[src/rtl/pulse_int_framer_pkg.sv]
// Shared definitions for the pulse integrator output framer.
//
// Contents:
//   HEADER_MAGIC    magic byte carried in the top byte of every header word
//   HDR_*           bit positions of the header word fields
//   state_t         framer FSM state encoding (CSUM is only reachable when
//                   PULSE_INT_FRAMER_CHECKSUM_EN is defined)
//   header_word()   builds the 32-bit header word from a frame count
`timescale 1ns/1ps
package pulse_int_framer_pkg;

    localparam logic [7:0] HEADER_MAGIC  = 8'hA5;
    localparam int         HDR_W         = 32;
    localparam int         HDR_COUNT_LSB = 0;
    localparam int         HDR_COUNT_W   = 16;
    localparam int         HDR_RSVD_LSB  = 16;
    localparam int         HDR_MAGIC_LSB = 24;

    typedef enum logic [1:0] {
        IDLE   = 2'd0,
        HEADER = 2'd1,
        DATA   = 2'd2,
        CSUM   = 2'd3
    } state_t;

    // Header layout: [31:24] magic, [23:16] reserved (zero), [15:0] frame count.
    function automatic logic [HDR_W-1:0] header_word(input logic [HDR_COUNT_W-1:0] count);
        logic [HDR_W-1:0] w;
        w = '0;
        w[HDR_MAGIC_LSB +: 8]           = HEADER_MAGIC;
        w[HDR_COUNT_LSB +: HDR_COUNT_W] = count;
        return w;
    endfunction

endpackage

[src/rtl/pulse_int_framer_fifo.sv]
// Synchronous first-word-fall-through FIFO.
//
// Ports:
//   clk, rst      clock and asynchronous active-high reset (empties the FIFO)
//   push, din     write request and data; ignored while full
//   pop           read request; ignored while empty
//   dout          head of the FIFO, valid whenever empty is low
//   full, empty   occupancy flags
//
// Push and pop in the same cycle (non-full, non-empty) leave occupancy unchanged.
`timescale 1ns/1ps
module pulse_int_framer_fifo #(
    parameter int WIDTH = 32,
    parameter int DEPTH = 16
) (
    input  logic             clk,
    input  logic             rst,
    input  logic             push,
    input  logic [WIDTH-1:0] din,
    input  logic             pop,
    output logic [WIDTH-1:0] dout,
    output logic             full,
    output logic             empty
);

    localparam int AW = $clog2(DEPTH);

    logic [WIDTH-1:0] mem [DEPTH];
    logic [AW-1:0]    wr_ptr;
    logic [AW-1:0]    rd_ptr;
    logic [AW:0]      count;
    logic             do_push;
    logic             do_pop;

    assign full    = (count == (AW+1)'(DEPTH));
    assign empty   = (count == '0);
    assign do_push = push & ~full;
    assign do_pop  = pop & ~empty;
    assign dout    = mem[rd_ptr];

    always_ff @(posedge clk or posedge rst) begin
        if (rst) begin
            wr_ptr <= '0;
            rd_ptr <= '0;
            count  <= '0;
        end else begin
            if (do_push) wr_ptr <= wr_ptr + AW'(1);
            if (do_pop)  rd_ptr <= rd_ptr + AW'(1);
            case ({do_push, do_pop})
                2'b10:   count <= count + (AW+1)'(1);
                2'b01:   count <= count - (AW+1)'(1);
                default: count <= count;
            endcase
        end
    end

    // Storage is not reset; the pointers alone define what is valid.
    always_ff @(posedge clk) begin
        if (do_push) mem[wr_ptr] <= din;
    end

endmodule

[src/rtl/pulse_int_framer.sv]
// Pulse integrator output framer: normalises incoming integrated samples by a
// power-of-two shift, buffers them, and emits AXI-Stream frames of one header
// word followed by len data words (tlast on the final word).
//
// Optional feature macro: PULSE_INT_FRAMER_CHECKSUM_EN appends an XOR trailer
// word (carrying tlast) after the data words of each frame.
//
// Handshake: a word moves on a rising aclk edge where tvalid and tready are
// both high. A source never waits for ready before raising valid, and once
// valid is raised its data/last stay unchanged until the transfer happens.
//
// Ports:
//   aclk, areset     clock, asynchronous active-high reset
//   s_axis_*         sample input (tready = FIFO not full)
//   m_axis_*         framed output stream (registered)
//   win_len          data words per frame, 0 treated as 1; latched per frame
//   scale_shift      logical right shift applied at the accept edge
//   frame_count      frames completed since reset (wraps)
//   overflow         sticky: a sample arrived while the FIFO was full
//   fsm_state        current framer state, for observation
`timescale 1ns/1ps
module pulse_int_framer
    import pulse_int_framer_pkg::*;
#(
    parameter int AXIS_DATA_WIDTH = 32,
    parameter int FIFO_DEPTH      = 16
) (
    input  logic                       aclk,
    input  logic                       areset,
    input  logic [AXIS_DATA_WIDTH-1:0] s_axis_tdata,
    input  logic                       s_axis_tvalid,
    output logic                       s_axis_tready,
    output logic [AXIS_DATA_WIDTH-1:0] m_axis_tdata,
    output logic                       m_axis_tvalid,
    input  logic                       m_axis_tready,
    output logic                       m_axis_tlast,
    input  logic [15:0]                win_len,
    input  logic [4:0]                 scale_shift,
    output logic [15:0]                frame_count,
    output logic                       overflow,
    output state_t                     fsm_state
);

    localparam int W = AXIS_DATA_WIDTH;

    state_t       state, state_d;
    logic         tvalid_q, tvalid_d;
    logic         tlast_q, tlast_d;
    logic [W-1:0] tdata_q, tdata_d;
    logic [15:0]  len_q, len_d;
    logic [15:0]  cnt_q, cnt_d;
    logic [15:0]  fc_q, fc_d;
    logic         overflow_q;
    logic         fifo_full, fifo_empty;
    logic [W-1:0] fifo_dout;
    logic [W-1:0] norm;
    logic         push, pop, load_data, hs, last_word;
`ifdef PULSE_INT_FRAMER_CHECKSUM_EN
    logic [W-1:0] csum_q, csum_d;
`endif

    assign norm      = s_axis_tdata >> scale_shift;
    assign push      = s_axis_tvalid & ~fifo_full;
    assign hs        = tvalid_q & m_axis_tready;
    assign last_word = (cnt_q == len_q - 16'd1);

    pulse_int_framer_fifo #(
        .WIDTH (W),
        .DEPTH (FIFO_DEPTH)
    ) u_fifo (
        .clk   (aclk),
        .rst   (areset),
        .push  (push),
        .din   (norm),
        .pop   (pop),
        .dout  (fifo_dout),
        .full  (fifo_full),
        .empty (fifo_empty)
    );

    // The output register is loaded straight from the FIFO head, so a data
    // word leaves the FIFO when it enters the register rather than when it is
    // accepted downstream. cnt is the index of the data word in the register.
    always_comb begin
        state_d   = state;
        tvalid_d  = tvalid_q;
        tdata_d   = tdata_q;
        tlast_d   = tlast_q;
        len_d     = len_q;
        cnt_d     = cnt_q;
        fc_d      = fc_q;
        load_data = 1'b0;
`ifdef PULSE_INT_FRAMER_CHECKSUM_EN
        csum_d    = csum_q;
`endif
        case (state)
            IDLE: begin
                if (!fifo_empty && !tvalid_q) begin
                    state_d  = HEADER;
                    len_d    = (win_len == 16'd0) ? 16'd1 : win_len;
                    tvalid_d = 1'b1;
                    tdata_d  = W'(header_word(fc_q));
                    tlast_d  = 1'b0;
`ifdef PULSE_INT_FRAMER_CHECKSUM_EN
                    csum_d   = '0;
`endif
                end
            end
            HEADER: begin
                if (hs) begin
                    state_d   = DATA;
                    cnt_d     = '0;
                    tvalid_d  = 1'b0;
                    load_data = !fifo_empty;
                end
            end
            DATA: begin
                if (hs) begin
                    tvalid_d = 1'b0;
                    tlast_d  = 1'b0;
                    if (last_word) begin
`ifdef PULSE_INT_FRAMER_CHECKSUM_EN
                        state_d  = CSUM;
                        tvalid_d = 1'b1;
                        tdata_d  = csum_q;
                        tlast_d  = 1'b1;
`else
                        state_d  = IDLE;
                        fc_d     = fc_q + 16'd1;
`endif
                    end else begin
                        cnt_d     = cnt_q + 16'd1;
                        load_data = !fifo_empty;
                    end
                end else if (!tvalid_q) begin
                    // Stalled on an empty FIFO mid-frame; resume when data arrives.
                    load_data = !fifo_empty;
                end
            end
            CSUM: begin
                if (hs) begin
                    state_d  = IDLE;
                    tvalid_d = 1'b0;
                    tlast_d  = 1'b0;
                    fc_d     = fc_q + 16'd1;
                end
            end
            default: state_d = IDLE;
        endcase

        if (load_data) begin
            tvalid_d = 1'b1;
            tdata_d  = fifo_dout;
`ifdef PULSE_INT_FRAMER_CHECKSUM_EN
            tlast_d  = 1'b0;
            csum_d   = csum_q ^ fifo_dout;
`else
            tlast_d  = (cnt_d == len_q - 16'd1);
`endif
        end
    end

    assign pop = load_data;

    always_ff @(posedge aclk or posedge areset) begin
        if (areset) begin
            state      <= IDLE;
            tvalid_q   <= 1'b0;
            tdata_q    <= '0;
            tlast_q    <= 1'b0;
            len_q      <= 16'd1;
            cnt_q      <= '0;
            fc_q       <= '0;
            overflow_q <= 1'b0;
`ifdef PULSE_INT_FRAMER_CHECKSUM_EN
            csum_q     <= '0;
`endif
        end else begin
            state      <= state_d;
            tvalid_q   <= tvalid_d;
            tdata_q    <= tdata_d;
            tlast_q    <= tlast_d;
            len_q      <= len_d;
            cnt_q      <= cnt_d;
            fc_q       <= fc_d;
            overflow_q <= overflow_q | (s_axis_tvalid & fifo_full);
`ifdef PULSE_INT_FRAMER_CHECKSUM_EN
            csum_q     <= csum_d;
`endif
        end
    end

    assign s_axis_tready = ~fifo_full;
    assign m_axis_tvalid = tvalid_q;
    assign m_axis_tdata  = tdata_q;
    assign m_axis_tlast  = tlast_q;
    assign frame_count   = fc_q;
    assign overflow      = overflow_q;
    assign fsm_state     = state;

endmodule

[config.mk]
export PLATFORM = ihp-sg13g2
export DESIGN_NAME = pulse_int_framer
export DESIGN_NICKNAME = d
export VERILOG_FILES = /design/src/rtl/pulse_int_framer_pkg.sv /design/src/rtl/pulse_int_framer_fifo.sv /design/src/rtl/pulse_int_framer.sv
export SDC_FILE = /design/constraint.sdc
export NUM_CORES = 1
export LEC_CHECK = 0
export ABC_AREA = 1
export BUFFER_PORTS_ARGS = -buffer_cell sg13g2_buf_2
export CORE_MARGIN = 22
export CORE_UTILIZATION = 42
export CTS_CLUSTER_SIZE = 4
export DETAILED_ROUTE_END_ITERATION = 16
export GPL_TIMING_DRIVEN = 0
export PLACE_DENSITY = 0.57
export SLEW_MARGIN = 15
export SYNTH_ARGS = -nofsm -noshare
export SYNTH_HDL_FRONTEND = slang
export SYNTH_SLANG_ARGS = --single-unit
[constraint.sdc]
create_clock -name aclk -period 2.76 [get_ports aclk]
set_input_delay 0.138 -clock aclk [delete_from_list [all_inputs] [get_ports aclk]]
set_output_delay 0.138 -clock aclk [all_outputs]
set_load 0.01 [all_outputs]
# Word level (Yosys, flattened, before mapping)
# Memory sizes are Yosys's and may differ from the RTL's.
# Cells that the tools add are included.
dict set report totals {
  reg_bits 98
  memories 1
  ramBits 512
}
# memory words word_bits read_ports rd_ports_with_merged_regs wr line
set mem_list {}
lappend mem_list {u_fifo.mem 16 32 1 0 1 pulse_int_framer_fifo.sv:28} ;# logic [WIDTH-1:0] mem [DEPTH];
dict set report op_classes {
  bitwise 8
  shift 1
  reduce_logical 19
  addsub 7
  muxes 33
  n_eq_ne 16
}
# operator n
set ops {}
lappend ops {{$mux 16} 7}
lappend ops {{$mux 32} 3}
lappend ops {{$pmux 16 s2} 2}
lappend ops {{$add 16x1->16 const B} 2}
lappend ops {{$eq 16x16->1} 2}
lappend ops {{$shr 32x5->32} 1}
lappend ops {{$logic_not 16->1} 1}
lappend ops {{$sub 16x1->16 const B} 1}
lappend ops {{$mux 1} 11}
lappend ops {{$mux 2} 5}
lappend ops {{$ne 2x2->1 const B} 5}
lappend ops {{$pmux 5 s2} 1}
lappend ops {{$add 4x1->4 const B} 2}
lappend ops {{$pmux 2 s4} 1}
lappend ops {{$reduce_bool 2->1} 4}
lappend ops {{$eq 2x2->1 const B} 3}
lappend ops {{$ne 3x1->1 const B} 2}
lappend ops {{$pmux 1 s2} 3}
lappend ops {{$reduce_and 2->1} 3}
lappend ops {{$add 5x1->5 const B} 1}
lappend ops {{$and 1x1->1} 5}
lappend ops {{$eq 5x5->1 const B} 1}
lappend ops {{$logic_not 5->1} 1}
lappend ops {{$reduce_and 5->1} 1}
lappend ops {{13 further kinds} 16}

# Longest topological paths before layout
# Gate-level depths: netlist of run 1.
dict set report depth {
  ltp_word 8
  depth_mapped 34
}

# Modules after synthesis
# A second synthesis of run 1 with hierarchy kept.
dict set report hier_totals {
  cells_unflattened 3605
  area_unflattened_um2 56245.2
}
# module cells_per_inst instances area_per_inst_um2
set modules_own_cells {}
lappend modules_own_cells {pulse_int_framer_fifo 2697 1 45040.3}
lappend modules_own_cells {pulse_int_framer 908 1 11204.8}

# Worst setup path before layout of run 1
# OpenSTA, ideal clock, no wires.
dict set report synth_timing {
  path_type {reg-to-reg}
  start {register len_q[0]}
  end {register tlast_q (netlist: m_axis_tlast)}
  stages_incl_launch_ff 28
  required_ns 2.642
  period_less_slack_ns 2.546
  setup_ns 0.118
  arrival_time_ns 2.427
  slack_ns 0.214
  cell_sequence {dfrbpq_1 -> buf_16 -> inv_8 -> nor3_2 -> nand3_1 -> nor3_2 -> nand3_1 -> nor3_2 -> nand3_1 -> nand2_1 -> nand2_2 -> xnor2_1 -> nor2b_1 -> nand3_1 -> nand4_1 -> nor3_2 -> buf_8 -> nand4_1 -> buf_4 -> nor3_2 -> inv_1 -> nand2_1 -> nand2_1 -> xnor2_1 -> nand2_1 -> nor2_1 -> nand2_2 -> nand2_2}
}
dict set report synth_between {
  elab_chain_len 7
}
# item line
set synth_rtl {}
lappend synth_rtl {{from (decl)} pulse_int_framer.sv:50} ;# logic [15:0] len_q, len_d;
lappend synth_rtl {{from (signal assigned)} pulse_int_framer.sv:183} ;# len_q <= len_d;
lappend synth_rtl {{$sub 16x1->16 (*)} {pulse_int_framer.sv:65, pulse_int_framer.sv:158}}
lappend synth_rtl {{$eq 16x16->1} pulse_int_framer.sv:65} ;# assign last_word = (cnt_q == len_q - 16'd1);
lappend synth_rtl {{$mux 16 / $mux 1 (equally long branches)} pulse_int_framer.sv:121} ;# if (last_word) begin
lappend synth_rtl {{$mux 16 / $mux 1 (equally long branches)} pulse_int_framer.sv:118} ;# if (hs) begin
lappend synth_rtl {{$pmux 16 s2 / $pmux 1 s2 (equally long branches)} pulse_int_framer.sv:96} ;# case (state)
lappend synth_rtl {{$eq 16x16->1 (tied with other cells)} pulse_int_framer.sv:158} ;# tlast_d = (cnt_d == len_q - 16'd1);
lappend synth_rtl {{$mux 1 / $reduce_and 3->1 (equally long branches)} -}
lappend synth_rtl {{to (signal assigned)} pulse_int_framer.sv:182} ;# tlast_q <= tlast_d;
lappend synth_rtl {{to (decl)} pulse_int_framer.sv:48} ;# logic tlast_q, tlast_d;
# Mark *: on every way between the ends. The rest lies on a longest branch, timed or not.
# A chain may end at the register's enable or synchronous reset.

# Worst setup path after layout of run 1
dict set report layout_timing {
  start {register len_q[0]}
  end {register tlast_q (netlist: m_axis_tlast)}
}
dict set report layout_between {
  elab_chain_len 7
}
# item line
set layout_rtl {}
lappend layout_rtl {{$sub 16x1->16} pulse_int_framer.sv:65}
lappend layout_rtl {{$eq 16x16->1} pulse_int_framer.sv:65}
lappend layout_rtl {{$mux 16} pulse_int_framer.sv:121}
lappend layout_rtl {{$mux 16} pulse_int_framer.sv:118}
lappend layout_rtl {{$pmux 16 s2} pulse_int_framer.sv:96}
lappend layout_rtl {{named net cnt_d[14]} pulse_int_framer.sv:51} ;# logic [15:0] cnt_q, cnt_d;
lappend layout_rtl {{$eq 16x16->1} pulse_int_framer.sv:158}
lappend layout_rtl {{$mux 1} pulse_int_framer.sv:151} ;# if (load_data) begin
# The timed path passes the listed nets, and every way through them passes these cells.

==> results of run 1 <==
## repair_timing
action,4_1_cts,5_1_grt
setup buffers,51,25
resized for setup,53,77
endpoints found under the hold margin,17,0
setup endpoints to repair,49,116
hold buffers,17,0
pin swaps,21,43
## critical path, delay by kind of cell, from the launching register on
family | cells | cell delay, ns
buffers and inverters | 6 | 0.53
and+or+nand+nor | 23 | 2.09
DFF | 1 | 0.21
## sequential cells by signal (all words and copies together) (netlist names)
register / count
u_fifo.count: 5
u_fifo.mem: 512
cnt_q: 16
frame_count: 16
u_fifo.wr_ptr: 4
len_q: 16
overflow: 1
m_axis_tlast: 1
fsm_state: 2
m_axis_tvalid: 1
u_fifo.rd_ptr: 4
m_axis_tdata: 32
## where the power goes
part | switching [uW] | internal (uW) | total, uW
clock network | 3970 | 11000 | 14900
logic | 7830 | 4260 | 12100
registers | 1290 | 17400 | 18700
total | 13100 | 32600 | 45700
## cells by family after synthesis
logic type,synth area share (%)
compound gates,14.96
xor+xnor,1.258
buf+inv,6.618
flops,53.96
mux,5.471
other cells,0.01310
simple gates,17.72
## how the worst max path moves through the flow
stage              from          endpoint  slack (ns)
6_report       len_q[0]      m_axis_tlast       -0.21
5_1_grt        len_q[0]      m_axis_tlast       -0.48
4_1_cts        len_q[0]      m_axis_tlast       -0.29
3_5_place_dp   len_q[0]  m_axis_tdata[18]       -0.97
3_3_place_gp   len_q[0]  m_axis_tdata[18]       -0.51
2_1_floorplan  len_q[0]      m_axis_tlast        0.21
## layer usage
| metal | part of all wire (%) | routed length, um |
|---|---|---|
| Metal2 | 47 | 82630 |
| Metal3 | 46 | 81580 |
| Metal4 | 6.2 | 11010 |
| Metal5 | 0.81 | 1424 |
## layout by cell type (no fill, tap or decap), types with 180 or more instances in the layout
| cell | Yosys | routed |
|---|---|---|
| a21oi_1 | 534 | 528 |
| buf_16 | 1 | 216 |
| nand3_1 | 205 | 205 |
| tiehi | 1 | 512 |
| nand2_1 | 286 | 264 |
| inv_1 | 186 | 180 |
| o21ai_1 | 217 | 217 |
| nor2_1 | 442 | 431 |
| buf_1 | 309 | 588 |
| dfrbpq_1 | 610 | 607 |
## final cells by class
cell class | count | area share [%]
timing repair buffer | 446 | 5.340
sequential | 610 | 41.09
buffer | 325 | 3.651
clock inverter | 1 | 0.009977
tie | 512 | 5.108
inverter | 190 | 1.501
clock buffer | 209 | 13.03
multi-input combinational | 2299 | 30.27
## stage by stage
step	std cells	total power [uW]	TNS, ns
2_1_floorplan	3940	24900	0
3_3_place_gp	4045	29220	-50.02
3_5_place_dp	4312	30110	-15.66
4_1_cts	4589	45270	-1.615
5_1_grt	4592	47350	-6.179
6_report	4592	45720	-0.8678
==> impl_metrics.yaml, run 1 <==
finish:
  fillers: 7128
  drive_above_1_share_pct: 10.21
  ff_latch_area_mm2: 0.02989
  syn_to_final_growth_pct: 31.35
  multi_input_area_mm2: 0.02202
  nNetsFinal: 4643
  design_area_mm2: 0.07275
  antenna_cells: 0
  final_core_util_pct: 55.83
sta:
  finalCriticalPeriod_ns: 2.967
  rsz0062_at_grt: "yes"
  hold_ws_ns: 0.07887
  setup_slack_ns: -0.2069
  hold_violations: 0
  drv_fanout: 1
  setup_viol: 7
  worst_pin_slew_ns: 0.5701
  fin_skew_ns: 0.01285
  slew_headroom_pct: 77.26
  fmax_ghz: 0.3371
  period_share_pct: 107.5
  drv_slew: 0
floorplan:
  ios: 111
  fp.dieW_um: 407.1
  fp.dieH_um: 407.1
  nWellTaps: 0
  rows: 95
  core-area_mm2: 0.1303
  dieArea_mm2: 0.1658
  start_util_pct: 42.50
worst_setup_path:
  r2r_setup_slack_ns: -0.21
  timing.rr.start: "len_q[0]"
  critPathKind: "reg2reg"
  crit_top_cell: "nand3_1"
  end_kind: "register"
  r2r-end: "m_axis_tlast"
  cp_data_arrival_time_ns: 3.26
  cp-start-kind: "register"
  critPathMaxFanout: 5
  crit_slowest_cell: "dfrbpq_2"
  ff2ff_path_depth: 29
  critical-path-max-stage-delay_ns: 0.21
  crit_required_ns: 3.05
placement:
  place_hpwl_um: 133900
  port_buffers: 105
  place_ws_ns: -0.9664
  place_area_mm2: 0.06198
  gp_congestion: 0.4911
drt:
  avgRoutedWirePerCell_um: 38.47
  first_iter_violations: 2110
  drtPass1Iterations: 6
  post-route-drc-count: 0
  dr_total_vias: 28700
  wirelength_um: 176600
  routed_via_density: 6.249
  antenna_left: 0
status:
  status: "complete, but fails checks"
  violations: "max-fanout violations, negative setup slack"
logic_synthesis:
  synth_top_cell_by_area: "dfrbpq_1"
  synth_top_area_share_pct: 53.96
  synth_flop_cell: "dfrbpq_1"
  avgSynthCellArea_um2: 16.15
  yosysSeqAreaShare_pct: 53.96
  syn_inst: 3429
  synth.top_cells.by_count: "610 x dfrbpq_1, 534 x a21oi_1, 442 x nor2_1"
  yosysWarnings: 1
  syn_area_mm2: 0.05538
  synth.most_common_cell: "dfrbpq_1"
  ys_types: 36
  yosys-top-cells-area: "dfrbpq_1 54%, a21oi_1 8.7%, nor2_1 5.8%"
  ys_ff_latch: 610
job:
  max-cap-violations: 0
global_routing:
  grt_max_degree: 17
  grt-ovfl-total: 0
  grt_pass1_wl_um: 245000
  use_metal3_pct: 22.96
  antenna_found_initial: 0
  first_global_vias: 28370
  use_metal2_pct: 31.43
  grt_use_total_pct: 13.64
  metal4_usage_pct: 0.7129
  grt-busiest-layer: "Metal2"
power:
  powerDensity_mw_per_mm2: 628.4
  p_leak_uw: 4.106
  ir_worst_vdd_mv: 15.58
hold_path:
  hold_path_depth: 4
  min_path_type: "in2reg"
  min_from: "m_axis_tready"
  hold_end: "fsm_state[0]"
cts:
  tritoncts: "built"
  cts.reportedPaths.clkPinSlew_ns: 0.02
  cts-buffers-inserted: 202
  htree_levels: 5
  clk_path_buf_depth: 4
  ctsRootBufferMaster: "buf_16"
  insertion_delay_ns: 0.41
  cts_sinks: 610
Note: power is estimated with default switching activity, not from simulation.
==> run 2: changes to the inputs <==
- GPL_ROUTABILITY_DRIVEN: default -> 0
- clock period: 2.76 -> 3 ns (I/O delays scaled with it)
==> run 2 against run 1 <==
The run ends with max-fanout violations unresolved; cell count down 0.35%; critical path depth shrank 2; clock skew rose by 0.0012 ns; flip-flop and latch count is the same; largest cell class unchanged; worst hold slack better by 0.012 ns.
==> impl_metrics.yaml, run 2 (same netlist as run 1, synthesis figures left out) <==
floorplan:
  dieArea_mm2: 0.1658
  core-area_mm2: 0.1303
  fp.dieH_um: 407.1
  nWellTaps: 0
  start_util_pct: 42.50
  rows: 95
  ios: 111
  fp.dieW_um: 407.1
power:
  p_leak_uw: 4.122
  ir_worst_vdd_mv: 14.28
  power_frac_comb_pct: 26.1
  pwr-share-seq_pct: 41.0
  p_switching_uw: 11980
  powerDensity_mw_per_mm2: 579.0
  power.share.clock_pct: 32.9
  swShare_pct: 28.62
  internal_power_uw: 29870
  finalPower_uw: 41850
finish:
  largest_reg_flops: 512
  layout_commonest_cell: "dfrbpq_1"
  mostFrequentLayoutCells: "607 x dfrbpq_1, 590 x buf_1, 532 x a21oi_1"
  syn_to_final_growth_pct: 30.49
  antenna_cells: 0
  top_register: "u_fifo.mem"
  drive_above_1_share_pct: 9.309
  nNetsFinal: 4627
  fillers: 7163
  design_area_mm2: 0.07227
cts:
  cts_sinks: 610
  tritoncts: "built"
  htree_levels: 5
  ctsRootBufferMaster: "buf_16"
  cts-buffers-inserted: 202
  cts.reportedPaths.clkPinSlew_ns: 0.02
  clk_path_buf_depth: 4
  insertion_delay_ns: 0.41
placement:
  place_hpwl_um: 133900
  port_buffers: 105
  place_ws_ns: -0.7264
  place_area_mm2: 0.06198
sta:
  worst_pin_slew_ns: 0.5290
  hold_violations: 0
  rsz0062_at_grt: "yes"
  fmax_ghz: 0.3381
  finalCriticalPeriod_ns: 2.957
  drv_slew: 0
  setup_slack_ns: 0.04266
  drv_fanout: 1
  setup_viol: 0
  period_share_pct: 98.58
  fin_skew_ns: 0.01407
  slew_headroom_pct: 78.90
status:
  status: "complete, but fails checks"
  violations: "max-fanout violations"
drt:
  routed_via_density: 6.266
  wirelength_um: 176200
  drtPass1Iterations: 5
  antenna_left: 0
  dr_total_vias: 28670
  first_iter_violations: 2062
  avgRoutedWirePerCell_um: 38.50
  post-route-drc-count: 0
global_routing:
  grt_max_degree: 17
  grt_use_total_pct: 13.60
  grt-ovfl-total: 0
  antenna_found_initial: 0
  grt_pass1_wl_um: 244200
  first_global_vias: 28250
worst_setup_path:
  critical-path-max-stage-delay_ns: 0.21
  crit_path_start: "len_q[1]"
  crit_slowest_cell: "dfrbpq_2"
  end_kind: "register"
  crit_top_cell: "nand2_2"
  crit_required_ns: 3.29
  cp-start-kind: "register"
  cp_data_arrival_time_ns: 3.25
  timing.rr.start: "len_q[1]"
  critPathKind: "reg2reg"
  critPathMaxFanout: 5
job:
  max-cap-violations: 0
hold_path:
  min_from: "m_axis_tready"
  min_path_type: "in2reg"
[run 2: final timing paths]
check | to | slack (ns) | cells past startpoint
max | m_axis_tlast | 0.04 | 27
min reg2reg | m_axis_tdata[24] | 0.29 | 2
max in group asynchronous | m_axis_tdata[8] | 1.67 | 7
min in group asynchronous | m_axis_tdata[29] | 0.36 | 3
max reg2reg | m_axis_tlast | 0.04 | 27
min | fsm_state[0] | 0.09 | 4
[run 2: repair_timing]
item                                    CTS  global route
endpoints found under the hold margin    17             0
setup buffers                            20            23
pin swaps                                13            31
resized for setup                        15            50
endpoints found under the setup margin   21            60
hold buffers                             17             0
[run 2: metrics by stage]
stage               setup TNS [ns]  util, %  hold WS [ns]  cells
finish                           0    55.46       0.09120   4576
global route                -1.025    55.46       0.02506   4576
CTS                        -0.1529    55.23       0.01426   4559
detailed placement          -7.623    47.57        0.2777   4312
global placement            -21.80    46.08        0.2739   4045
floorplan                        0        -        0.2629   3940
[run 2: area by class of cell]
class	count	area, um2	share of cell area [%]
plain buffers	326	2580	3.570
tie cells	512	3716	5.142
multi-input cells	2299	21930	30.35
clock inverters	1	7.258	0.01004
clock buffers	209	9480	13.12
inverters	190	1063	1.471
repair buffers	429	3600	4.981
flip-flops and latches	610	29890	41.36
[run 2: worst max-delay path: cells and delay by family, from the launching register on]
| kind | cells | cell delay, ns |
|---|---|---|
| flip-flops | 1 | 0.21 |
| XOR/XNOR | 1 | 0.06 |
| AND/OR/NAND/NOR | 22 | 2.11 |
| buffers and inverters | 4 | 0.44 |
[run 2: metal layers]
layer   track usage, %  routed length (um)
Metal2           31.26               82620
Metal3           22.94               81270
Metal4          0.7459               10750
Metal5          0.2822                1509
[run 2: power groups by stage]
stage               combinational (uW)  sequential, uW  clock (uW)
floorplan                         6040           16900           0
global placement                  9750           17100           0
detailed placement               10500           17200           0
CTS                              10600           17100       13700
global route                     11900           17400       14100
finish                           10900           17200       13800
==> run 3: changes to the inputs <==
- CELL_PAD_IN_SITES_DETAIL_PLACEMENT: default -> 0
- CELL_PAD_IN_SITES_GLOBAL_PLACEMENT: default -> 1
- PLACE_DENSITY: 0.57 -> 0.68
==> run 3 against run 2 <==
Clock power is essentially flat; sequential power is essentially flat; sequential share of layout area shrank 0.37 points; clock skew grew 0.020 ns; the flow still finishes with violations (max-fanout violations).
==> impl_metrics.yaml, run 3 (same netlist as run 1, synthesis figures left out) <==
status:
  status: "complete, but fails checks"
  violations: "max-fanout violations"
finish:
  nNetsFinal: 4669
  drive_above_1_share_pct: 9.593
  syn_to_final_growth_pct: 31.64
  largest_reg_flops: 512
  layout_commonest_cell: "buf_1"
  antenna_cells: 0
  top_register: "u_fifo.mem"
  design_area_mm2: 0.07291
  mostFrequentLayoutCells: "625 x buf_1, 609 x dfrbpq_1, 527 x a21oi_1"
cts:
  clk_path_buf_depth: 4
  cts_sinks: 610
  tritoncts: "built"
  ctsRootBufferMaster: "buf_16"
  insertion_delay_ns: 0.44
  cts-buffers-inserted: 202
  cts.reportedPaths.clkPinSlew_ns: 0.02
  htree_levels: 5
worst_setup_path:
  end_kind: "register"
  crit_required_ns: 3.30
  cp_data_arrival_time_ns: 3.26
  cp-start-kind: "register"
  r2r_setup_slack_ns: 0.04
  critical-path-max-stage-delay_ns: 0.18
  ff2ff_path_depth: 28
  critPathKind: "reg2reg"
  crit_top_cell: "nand2_2"
  critPathMaxFanout: 4
  crit_path_start: "len_q[1]"
  timing.rr.start: "len_q[1]"
  r2r-end: "m_axis_tlast"
  crit_slowest_cell: "dfrbpq_1"
  endpoint: "m_axis_tlast"
sta:
  rsz0062_at_grt: "yes"
  worst_pin_slew_ns: 0.5750
  drv_fanout: 1
  hold_violations: 0
  slew_headroom_pct: 77.07
  setup_viol: 0
  drv_slew: 0
  finalCriticalPeriod_ns: 2.961
  fin_skew_ns: 0.03395
  final.setup.tns_ns: 0
  period_share_pct: 98.70
  fmax_ghz: 0.3377
global_routing:
  grt-ovfl-total: 0
  grt-busiest-layer: "Metal2"
  use_metal3_pct: 23.72
  metal4_usage_pct: 0.6647
  first_global_vias: 28450
  grt_pass1_wl_um: 249000
  grt_max_degree: 17
  use_metal2_pct: 31.81
  grt_use_total_pct: 13.94
  antenna_found_initial: 0
power:
  powerDensity_mw_per_mm2: 579.5
  power_frac_comb_pct: 26.8
  pwr-share-seq_pct: 40.6
  ir_worst_vdd_mv: 16.43
  swShare_pct: 28.79
  internal_power_uw: 30090
  power.share.clock_pct: 32.6
  p_leak_uw: 4.091
  p_switching_uw: 12160
hold_path:
  min_path_type: "reg2reg"
  min_from: "overflow"
drt:
  first_iter_violations: 1936
  wirelength_um: 180700
  wl_metal4_um: 9649
  drtPass1Iterations: 5
  drt-metal2-wl_um: 85610
  avgRoutedWirePerCell_um: 39.13
  wl_metal3_um: 84270
  post-route-drc-count: 0
  routed_via_density: 6.196
  antenna_left: 0
  dr_total_vias: 28610
floorplan:
  dieArea_mm2: 0.1658
  fp.dieH_um: 407.1
  core-area_mm2: 0.1303
  rows: 95
  nWellTaps: 0
  fp.dieW_um: 407.1
  ios: 111
  start_util_pct: 42.50
placement:
  place_area_mm2: 0.06197
  place_hpwl_um: 137600
  port_buffers: 105
job:
  max-cap-violations: 0
## run 3: worst min-delay path by stage
stage,end,slack [ns],cells past startpoint
global route,len_q[0],0.17,5
detailed placement,overflow,0.27,1
finish,overflow,0.28,1
global placement,overflow,0.27,1
floorplan,overflow,0.26,2
CTS,fsm_state[0],0.0002,4
## run 3: through the flow
step	cells	hold WS, ns	util [%]	setup slack [ns]	total power [uW]
global route	4618	0.1684	55.95	-0.3115	43790
floorplan	3940	0.2629	-	0.4544	22910
CTS	4599	0.0002361	55.48	-0.03945	41680
global placement	4045	0.2726	46.08	-0.4350	27000
detailed placement	4310	0.2747	47.56	-0.9333	27800
finish	4618	0.2782	55.95	0.03906	42250
## run 3: power by group through the flow
stage	clock (uW)	sequential [uW]	combinational, uW
2_1_floorplan	0	16900	6040
3_3_place_gp	0	17100	9870
3_5_place_dp	0	17200	10600
4_1_cts	13700	17100	10800
5_1_grt	14200	17400	12300
6_report	13800	17100	11300
## run 3: repair_timing
action,CTS,global route
hold buffers,17,1
hold endpoints to repair,17,1
gates resized for setup,27,64
pin swaps,32,38
setup buffers,65,31
setup endpoints to repair,36,82
## run 3: area by class of cell
cell class / count / area (um2)
tie: 512 / 3716
sequential: 610 / 29890
timing repair buffer: 470 / 4115
clock buffer: 209 / 9480
buffer: 327 / 2624
inverter: 190 / 1089
clock inverter: 1 / 7.258
multi-input combinational: 2299 / 21990
fill: 7160 / 57400
## run 3: metal layers
layer	vias up	part of all wire [%]
Metal5	-	0.65
Metal3	1004	47
Metal1	13860	-
Metal2	13710	47
Metal4	42	5.3
## run 3: worst max-delay path, delay by kind of cell (launching register included)
| family | cells | cell delay [ns] |
|---|---|---|
| flops | 1 | 0.18 |
| buf+inv | 8 | 0.84 |
| simple gates | 19 | 1.71 |
| xor+xnor | 1 | 0.09 |
